$ cat config.mk
export PLATFORM = ihp-sg13g2
export DESIGN_NAME = alu_op_sequencer_flat
export DESIGN_NICKNAME = d
export VERILOG_FILES = /design/src/rtl/alu_op_sequencer_if.sv /design/src/rtl/alu_op_sequencer.sv /design/src/flat_wrapper.sv
export SDC_FILE = /design/constraint.sdc
export NUM_CORES = 1
export LEC_CHECK = 0
export BUFFER_PORTS_ARGS = -buffer_cell sg13g2_buf_2
export CAP_MARGIN = 10
export CORE_MARGIN = 25
export CORE_UTILIZATION = 50
export CTS_CLUSTER_DIAMETER = 50
export DETAILED_ROUTE_END_ITERATION = 10
export GPL_TIMING_DRIVEN = 0
export PLACE_DENSITY = 0.85
export SLEW_MARGIN = 15
export SYNTH_ARGS = -nofsm -noshare
export SYNTH_HDL_FRONTEND = slang
export SYNTH_SLANG_ARGS = --single-unit
$ cat constraint.sdc
create_clock -name clock -period 1.2 [get_ports clock]
set_input_delay 0.18 -clock clock [delete_from_list [all_inputs] [get_ports clock]]
set_output_delay 0.18 -clock clock [all_outputs]
set_load 0.02 [all_outputs]
$ cat src/rtl/alu_op_sequencer_if.sv
// Bundle of the command stream, alu launch/result wires and response stream
// that the FP8 op sequencer sits on. The sequencer is the master side.
interface alu_op_sequencer_if;
  // command stream
  logic       cmd_valid;
  logic       cmd_ready;
  logic [3:0] cmd_op;
  logic [7:0] cmd_a;
  logic [7:0] cmd_b;
  // alu side
  logic [7:0] alu_a;
  logic [7:0] alu_b;
  logic [3:0] alu_ctrl;
  logic       alu_start;
  logic [7:0] alu_y;
  logic       alu_valid;
  // response stream
  logic       rsp_valid;
  logic       rsp_ready;
  logic [7:0] rsp_y;
  logic       rsp_timeout;
  logic [7:0] ops_done;

  modport master (
    input  cmd_valid, cmd_op, cmd_a, cmd_b, alu_y, alu_valid, rsp_ready,
    output cmd_ready, alu_a, alu_b, alu_ctrl, alu_start,
           rsp_valid, rsp_y, rsp_timeout, ops_done
  );

  modport slave (
    output cmd_valid, cmd_op, cmd_a, cmd_b, alu_y, alu_valid, rsp_ready,
    input  cmd_ready, alu_a, alu_b, alu_ctrl, alu_start,
           rsp_valid, rsp_y, rsp_timeout, ops_done
  );
endinterface

$ cat src/rtl/alu_op_sequencer.sv
// Initiator for the FP8 (E4M3) alu start/valid protocol. Accepts one command,
// pulses the alu reset as a start strobe, waits for is_output_valid (or gives
// up after a bounded wait) and returns the result on a response stream.
module alu_op_sequencer #(
  parameter int START_CYCLES   = 1,
  parameter int TIMEOUT_CYCLES = 16
) (
  input  logic                 clock,
  input  logic                 reset,
  alu_op_sequencer_if.master   bus
);

  localparam int SCW = $clog2(START_CYCLES + 1);
  localparam int WCW = $clog2(TIMEOUT_CYCLES + 1);
  localparam logic [SCW-1:0] START_LOAD = SCW'(START_CYCLES - 1);
  localparam logic [WCW-1:0] WAIT_LAST  = WCW'(TIMEOUT_CYCLES - 1);

  typedef enum logic [1:0] {
    IDLE  = 2'd0,
    START = 2'd1,
    WAIT  = 2'd2,
    RESP  = 2'd3
  } state_t;

  state_t          state;
  state_t          state_next;
  logic [SCW-1:0]  start_cnt;
  logic [WCW-1:0]  wait_cnt;
  logic            accept;
  logic            start_last;
  logic            wait_expire;
  logic            rsp_done;

  // Wait counter increment that parks at all-ones instead of wrapping.
  function automatic logic [WCW-1:0] sat_inc(input logic [WCW-1:0] v);
    return (v == {WCW{1'b1}}) ? v : v + WCW'(1);
  endfunction

  // Handshake and counter terminal conditions.
  always_comb begin
    accept      = (state == IDLE) && bus.cmd_ready && bus.cmd_valid;
    start_last  = (state == START) && (start_cnt == '0);
    wait_expire = (wait_cnt >= WAIT_LAST);
    rsp_done    = (state == RESP) && bus.rsp_ready;
  end

  // State register.
  always_ff @(posedge clock or negedge reset) begin
    if (!reset) state <= IDLE;
    else        state <= state_next;
  end

  // Next-state decode: one op in flight at a time, strictly IDLE->START->WAIT->RESP.
  always_comb begin
    state_next = state;
    case (state)
      IDLE:  if (accept)                            state_next = START;
      START: if (start_last)                        state_next = WAIT;
      WAIT:  if (bus.alu_valid || wait_expire)      state_next = RESP;
      RESP:  if (rsp_done)                          state_next = IDLE;
      default:                                      state_next = IDLE;
    endcase
  end

  // Control outputs and counters; alu_start idles high under reset to hold the alu cleared.
  always_ff @(posedge clock or negedge reset) begin
    if (!reset) begin
      bus.cmd_ready <= 1'b0;
      bus.alu_start <= 1'b1;
      start_cnt     <= '0;
      wait_cnt      <= '0;
      bus.rsp_valid <= 1'b0;
      bus.ops_done  <= 8'd0;
    end else begin
      case (state)
        IDLE: begin
          if (accept) begin
            bus.cmd_ready <= 1'b0;
            bus.alu_start <= 1'b1;
            start_cnt     <= START_LOAD;
          end else begin
            bus.cmd_ready <= 1'b1;
            bus.alu_start <= 1'b0;
          end
        end
        START: begin
          if (start_last) begin
            bus.alu_start <= 1'b0;
            wait_cnt      <= '0;
          end else begin
            start_cnt <= start_cnt - SCW'(1);
          end
        end
        WAIT: begin
          // A valid seen on the expiring edge still wins over the timeout.
          if (bus.alu_valid || wait_expire) bus.rsp_valid <= 1'b1;
          else                              wait_cnt      <= sat_inc(wait_cnt);
        end
        RESP: begin
          if (bus.rsp_ready) begin
            bus.rsp_valid <= 1'b0;
            bus.ops_done  <= bus.ops_done + 8'd1;
            bus.cmd_ready <= 1'b1;
          end
        end
        default: ;
      endcase
    end
  end

  // Operand and result registers; operands hold from accept to the next accept.
  always_ff @(posedge clock or negedge reset) begin
    if (!reset) begin
      bus.alu_a       <= 8'h00;
      bus.alu_b       <= 8'h00;
      bus.alu_ctrl    <= 4'h0;
      bus.rsp_y       <= 8'h00;
      bus.rsp_timeout <= 1'b0;
    end else begin
      if (accept) begin
        bus.alu_a    <= bus.cmd_a;
        bus.alu_b    <= bus.cmd_b;
        bus.alu_ctrl <= bus.cmd_op;
      end
      if (state == WAIT) begin
        if (bus.alu_valid) begin
          bus.rsp_y       <= bus.alu_y;
          bus.rsp_timeout <= 1'b0;
        end else if (wait_expire) begin
          bus.rsp_y       <= 8'h00;
          bus.rsp_timeout <= 1'b1;
        end
      end
    end
  end

endmodule

$ cat src/flat_wrapper.sv
// flat-port wrapper written by rule: the top's interface ports become plain ports
module alu_op_sequencer_flat 
#(
  parameter int START_CYCLES   = 1,
  parameter int TIMEOUT_CYCLES = 16
)
  (clock, reset, bus_cmd_valid, bus_cmd_op, bus_cmd_a, bus_cmd_b, bus_alu_y, bus_alu_valid, bus_rsp_ready, bus_cmd_ready, bus_alu_a, bus_alu_b, bus_alu_ctrl, bus_alu_start, bus_rsp_valid, bus_rsp_y, bus_rsp_timeout, bus_ops_done);
  alu_op_sequencer_if bus_i ();
  input  logic clock;
  input  logic reset;
  input wire logic [$bits(bus_i.cmd_valid)-1:0] bus_cmd_valid;
  input wire logic [$bits(bus_i.cmd_op)-1:0] bus_cmd_op;
  input wire logic [$bits(bus_i.cmd_a)-1:0] bus_cmd_a;
  input wire logic [$bits(bus_i.cmd_b)-1:0] bus_cmd_b;
  input wire logic [$bits(bus_i.alu_y)-1:0] bus_alu_y;
  input wire logic [$bits(bus_i.alu_valid)-1:0] bus_alu_valid;
  input wire logic [$bits(bus_i.rsp_ready)-1:0] bus_rsp_ready;
  output wire logic [$bits(bus_i.cmd_ready)-1:0] bus_cmd_ready;
  output wire logic [$bits(bus_i.alu_a)-1:0] bus_alu_a;
  output wire logic [$bits(bus_i.alu_b)-1:0] bus_alu_b;
  output wire logic [$bits(bus_i.alu_ctrl)-1:0] bus_alu_ctrl;
  output wire logic [$bits(bus_i.alu_start)-1:0] bus_alu_start;
  output wire logic [$bits(bus_i.rsp_valid)-1:0] bus_rsp_valid;
  output wire logic [$bits(bus_i.rsp_y)-1:0] bus_rsp_y;
  output wire logic [$bits(bus_i.rsp_timeout)-1:0] bus_rsp_timeout;
  output wire logic [$bits(bus_i.ops_done)-1:0] bus_ops_done;
  assign bus_i.cmd_valid = bus_cmd_valid;
  assign bus_i.cmd_op = bus_cmd_op;
  assign bus_i.cmd_a = bus_cmd_a;
  assign bus_i.cmd_b = bus_cmd_b;
  assign bus_i.alu_y = bus_alu_y;
  assign bus_i.alu_valid = bus_alu_valid;
  assign bus_i.rsp_ready = bus_rsp_ready;
  assign bus_cmd_ready = bus_i.cmd_ready;
  assign bus_alu_a = bus_i.alu_a;
  assign bus_alu_b = bus_i.alu_b;
  assign bus_alu_ctrl = bus_i.alu_ctrl;
  assign bus_alu_start = bus_i.alu_start;
  assign bus_rsp_valid = bus_i.rsp_valid;
  assign bus_rsp_y = bus_i.rsp_y;
  assign bus_rsp_timeout = bus_i.rsp_timeout;
  assign bus_ops_done = bus_i.ops_done;
  alu_op_sequencer #(.START_CYCLES(START_CYCLES), .TIMEOUT_CYCLES(TIMEOUT_CYCLES)) u_core (.clock(clock), .reset(reset), .bus(bus_i));
endmodule
== Word level (Yosys, flattened, before mapping) ==
Index checks and enable logic that the tools add are counted.

* Bits in registers: 48
* Bits of input ports: 33
* Output and inout bits: 40
* Word-level logic and storage cells: 73

* Add/subtract/negate cells: 3
* Order comparisons: 1
* Eq/ne operators: 12
* Mux-type cells: 25
* Bitwise logic cells: 1
* Reductions and logical operators: 19

{| class="wikitable"
|+ Operators by type and width
! kind !! count
|-
| $mux W8 || 2
|-
| $mux W5 || 3
|-
| $mux W1 || 10
|-
| $pmux W5 S2 || 1
|-
| $reduce_bool A2 Y1 || 5
|-
| $add A8 B1 Y8 const B || 1
|-
| $mux W2 || 4
|-
| $ne A2 B1 Y1 const B || 4
|-
| $ne A2 B2 Y1 const B || 4
|-
| $pmux W1 S2 || 4
|-
| $pmux W2 S4 || 1
|-
| $reduce_and A2 Y1 || 4
|-
| $reduce_and A4 Y1 || 2
|-
| $reduce_and A3 Y1 || 2
|-
| $add A5 B1 Y5 const B || 1
|-
| $eq A5 B5 Y1 const B || 1
|-
| $ge A5 B4 Y1 const B || 1
|-
| $eq A2 B2 Y1 const B || 2
|-
| $logic_and A1 B1 Y1 || 4
|-
| $eq A2 B1 Y1 const B || 1
|-
| $logic_not A2 Y1 || 1
|-
| $logic_or A1 B1 Y1 || 1
|-
| $not A1 Y1 || 1
|-
| $sub A1 B1 Y1 const B || 1
|}

== Depth between registers and ports, before layout ==
* Depth after elaboration: 5
* Mapped depth: 5

== Worst setup path after synthesis ==
OpenSTA, ideal clock, no wires.

* Kind: reg2reg
* Start: register u_core.state[0]
* End: register, netlist name u_core.bus.alu_a[0]
* Arrival: 0.816 ns
* Setup slack: 0.261 ns
* Stages on the path, launching flop included: 6
* Clock period less this slack: 0.939 ns
* Cells stage by stage: dfrbpq_1 buf_8 nand3b_1 nor2_2 buf_8 mux2_1

* Word-level cells in the longest chain between the ends: 3

{| class="wikitable"
|+ RTL lines
! item !! line !! RTL
|-
| start, declared || alu_op_sequencer.sv:25 || <nowiki>state_t state;</nowiki>
|-
| start signal, assigned || alu_op_sequencer.sv:50 || <nowiki>else state <= state_next;</nowiki>
|-
| $logic_not A2 Y1 || alu_op_sequencer.sv:41 || <nowiki>accept = (state == IDLE) && bus.cmd_ready && bus.cmd_valid;</nowiki>
|-
| $logic_and A1 B1 Y1 (2 in a row) || alu_op_sequencer.sv:41 ||
|}

No other way between the ends.
A chain may end at the register's enable or synchronous reset.

== Worst setup path in the final report ==
* Start: register u_core.state[0]
* End: register, netlist name u_core.bus.alu_a[3]

* Word-level cells in the longest chain between the ends: 3

{| class="wikitable"
|+ RTL lines
! item !! line
|-
| $logic_not A2 Y1 || alu_op_sequencer.sv:41
|-
| $logic_and A1 B1 Y1 (2 in a row) || alu_op_sequencer.sv:41
|}

No other way between the ends.

==> impl_metrics.yaml <==
worst_setup_path:
  setup.worst_path.class: "flop to flop"
  r2r-start: "u_core.state[0]"
  crit_family: "buffers and inverters"
  crit_arrival_ns: 1.27
  cp-startpoint: "u_core.state[0]"
  worst_setup_path_end_kind: "flop"
  path_buf_inv: 5
  required_ns: 1.31
  path_cells: "buf_8, buf_8, nand3b_1, buf_1, nor2_2, buf_8, buf_1, mux2_1"
  cp_slowest_cell: "dfrbpq_1"
  crit_path_max_incr_delay_ns: 0.19
  start_kind: "flop"
  worst-path-max-fanout: 8
  path_common_cell: "buf_8"
logic_synthesis:
  ys_warn_count: 1
  synthTopCellsByArea: "dfrbpq_1 63%, mux2_1 8.7%, nand3_1 3.2%, o21ai_1 2.9%, inv_1 2.3%"
  yosysTopAreaCellShare: 0.628
  synth_nets: 203
  seq_area_frac_synth: 0.628
  yosysTopAreaCell: "dfrbpq_1"
  synthCells: 170
  synth_area_per_cell_um2: 22.0
  synth-seq-cells: 48
  synth_ff_type: "dfrbpq_1"
  synth.most_common_cell: "dfrbpq_1"
  ys_types: 28
  netlist_area_mm2: 0.00374
  synth_common_cells: "48 x dfrbpq_1, 18 x mux2_1, 16 x inv_1, 13 x nand3_1, 12 x o21ai_1"
power:
  power_mw: 5.87
  irDropWorstVdd_mv: 10.2
  p_leak_nw: 178
  p_per_area_mw_per_mm2: 1220
timing:
  relSlewSlack: 0.898
  holdWs_ns: 0.116
  fin_crit_ns: 1.15
  clock.fmax_ghz: 0.868
  drv_fanout: 0
  worst_clock_skew_ns: 0.00318
  slew_viol_final: 0
  setup_viol: 0
  tightest_slew_ns: 0.255
  hold_viol_final: 0
  fin_crit_sh: 0.960
clocking:
  clk_pin_slew_ns: 0.05
  cts_sinks: 48
  root_buffer: "buf_4"
  clock_latency_ns: 0.23
  h-tree-depth: 3
  clockBufferDepth: 2
  cts_buffers: 9
  cts_tree: "done"
routing:
  wire_per_inst_um: 27.3
  dr.first_iter.drc_count: 96
  drc: 0
  firstDrtPassIters: 4
  vias: 1580
  ant_nets: 0
  routed_wl_um: 7670
  viasPerCell: 5.62
hold_path:
  holdCritStartpoint: "bus_alu_y[6]"
  worst_hold_path_type: "input pin to flop"
finish:
  fin_util: 0.671
  regArea_mm2: 0.00235
  design_area_mm2: 0.00480
  insertedDiodeCount: 0
  multiInputGateArea_mm2: 0.00118
  fin_nets: 316
  area_growth_pct: 28.2
  nFillCells: 348
  drive_gt1_frac: 0.356
die:
  fp.coreArea_mm2: 0.00715
  initial_core_util: 0.524
  die-area_mm2: 0.0186
  fp.dieH_um: 137
  ios: 73
  nWellTaps: 0
  row_count: 22
  die_x_um: 137
placed_design:
  port_buffers: 71
  globalplace.congestion: 0.505
  dp_hpwl_um: 6100
  dpl_cell_area_mm2: 0.00452
grt:
  grt_usage: 0.0578
  grt_max_degree: 9
  antenna_found_initial: 0
  grt_pass1_vias: 1727
  grt_pass1_wl_um: 11500
  overflow: 0
flow_run:
  cap_violations: 0
outcome:
  status: "finished clean"
==> cell usage in the layout, fill, tap and decap left out <==
cell       n
a21o_1     2
nor3_1     2
nand3b_1   1
a21oi_1    3
nor2b_2    1
nand4_1    5
and4_1     3
and2_1     5
nand3_1   13
nor2_1     3
mux2_1    18
buf_8      6
o21ai_1   12
a221oi_1   2
xnor2_1    6
buf_2     77
nand2b_1   3
a21oi_2    1
inv_1     16
buf_1     26
nor2_2     2
mux2_2     3
xor2_1     2
nand2_1    5
buf_4     10
and3_1     3
nor2b_1    3
dfrbpq_1  48
==> flip-flops by register name, indices dropped and copies added (netlist names) <==
name and count:
u_core.bus.alu_a 8, u_core.bus.alu_b 8, u_core.bus.alu_ctrl 4, u_core.bus.alu_start 1
u_core.bus.cmd_ready 1, u_core.bus.ops_done 8, u_core.bus.rsp_timeout 1, u_core.bus.rsp_valid 1
u_core.bus.rsp_y 8, u_core.start_cnt 1, u_core.state 2, u_core.wait_cnt 5
==> report_power, final <==
group	switching (mW)	internal, mW
combinational	0.973	0.981
sequential	0.247	3.07
clock	0.325	0.275
total	1.55	4.32
==> worst paths after layout <==
| check | to | slack [ns] | cells past startpoint |
|---|---|---|---|
| hold / removal | u_core.bus.rsp_y[6] | 0.12 | 3 |
| hold reg to reg | u_core.bus.ops_done[7] | 0.29 | 1 |
| setup reg to reg | u_core.bus.alu_a[3] | 0.05 | 8 |
| setup / recovery | u_core.bus.alu_a[3] | 0.05 | 8 |
| min in group asynchronous | u_core.wait_cnt[1] | 0.28 | 2 |
| max in group asynchronous | u_core.bus.rsp_y[3] | 0.61 | 3 |
==> tightest hold or removal path, stage by stage <==
cell,delay (ns)
buf_2,0.06
nand3_1,0.03
o21ai_1,0.04
==> per-stage QoR <==
step	setup WS [ns]	TNS, ns	std cells
after floorplan	0.261	0	170
after global placement	0.171	0	241
after detailed placement	-0.233	-3.76	259
after CTS	0.00123	0	279
after global routing	-0.00473	-0.00473	281
final	0.0482	0	281
==> area by class of cell <==
cell class	instances	share of cell area
multi-input combinational	98	0.247
sequential	48	0.490
inverter	16	0.0182
buffer	8	0.0250
clock buffer	9	0.0272
timing repair buffer	102	0.193
==> kinds of logic (layout without fill, tap and decap cells) <==
logic type,count (synthesis),count (layout),share of synthesized area
AO/OA/AOI/OAI,20,20,0.0548
multiplexers,21,21,0.103
AND/OR/NAND/NOR,49,49,0.127
XOR/XNOR,8,8,0.0310
flip-flops,48,48,0.628
buffers and inverters,24,135,0.0553
==> timing repair <==
action | CTS | global route
endpoints found under the setup margin | 25 | 26
hold endpoints to repair | 0 | 0
resized for setup | 7 | 5
setup buffers | 11 | 4
hold buffers | 0 | 0
pin swaps | 1 | 2
==> metal layers <==
layer   vias to the layer above  track usage  wire length, µm
Metal5                        -            0                0
Metal4                        0            0              117
Metal3                       29       0.0969             3690
Metal2                      711        0.139             3860
Metal1                      840            -                -
Note: power is estimated with default switching activity, not from simulation.
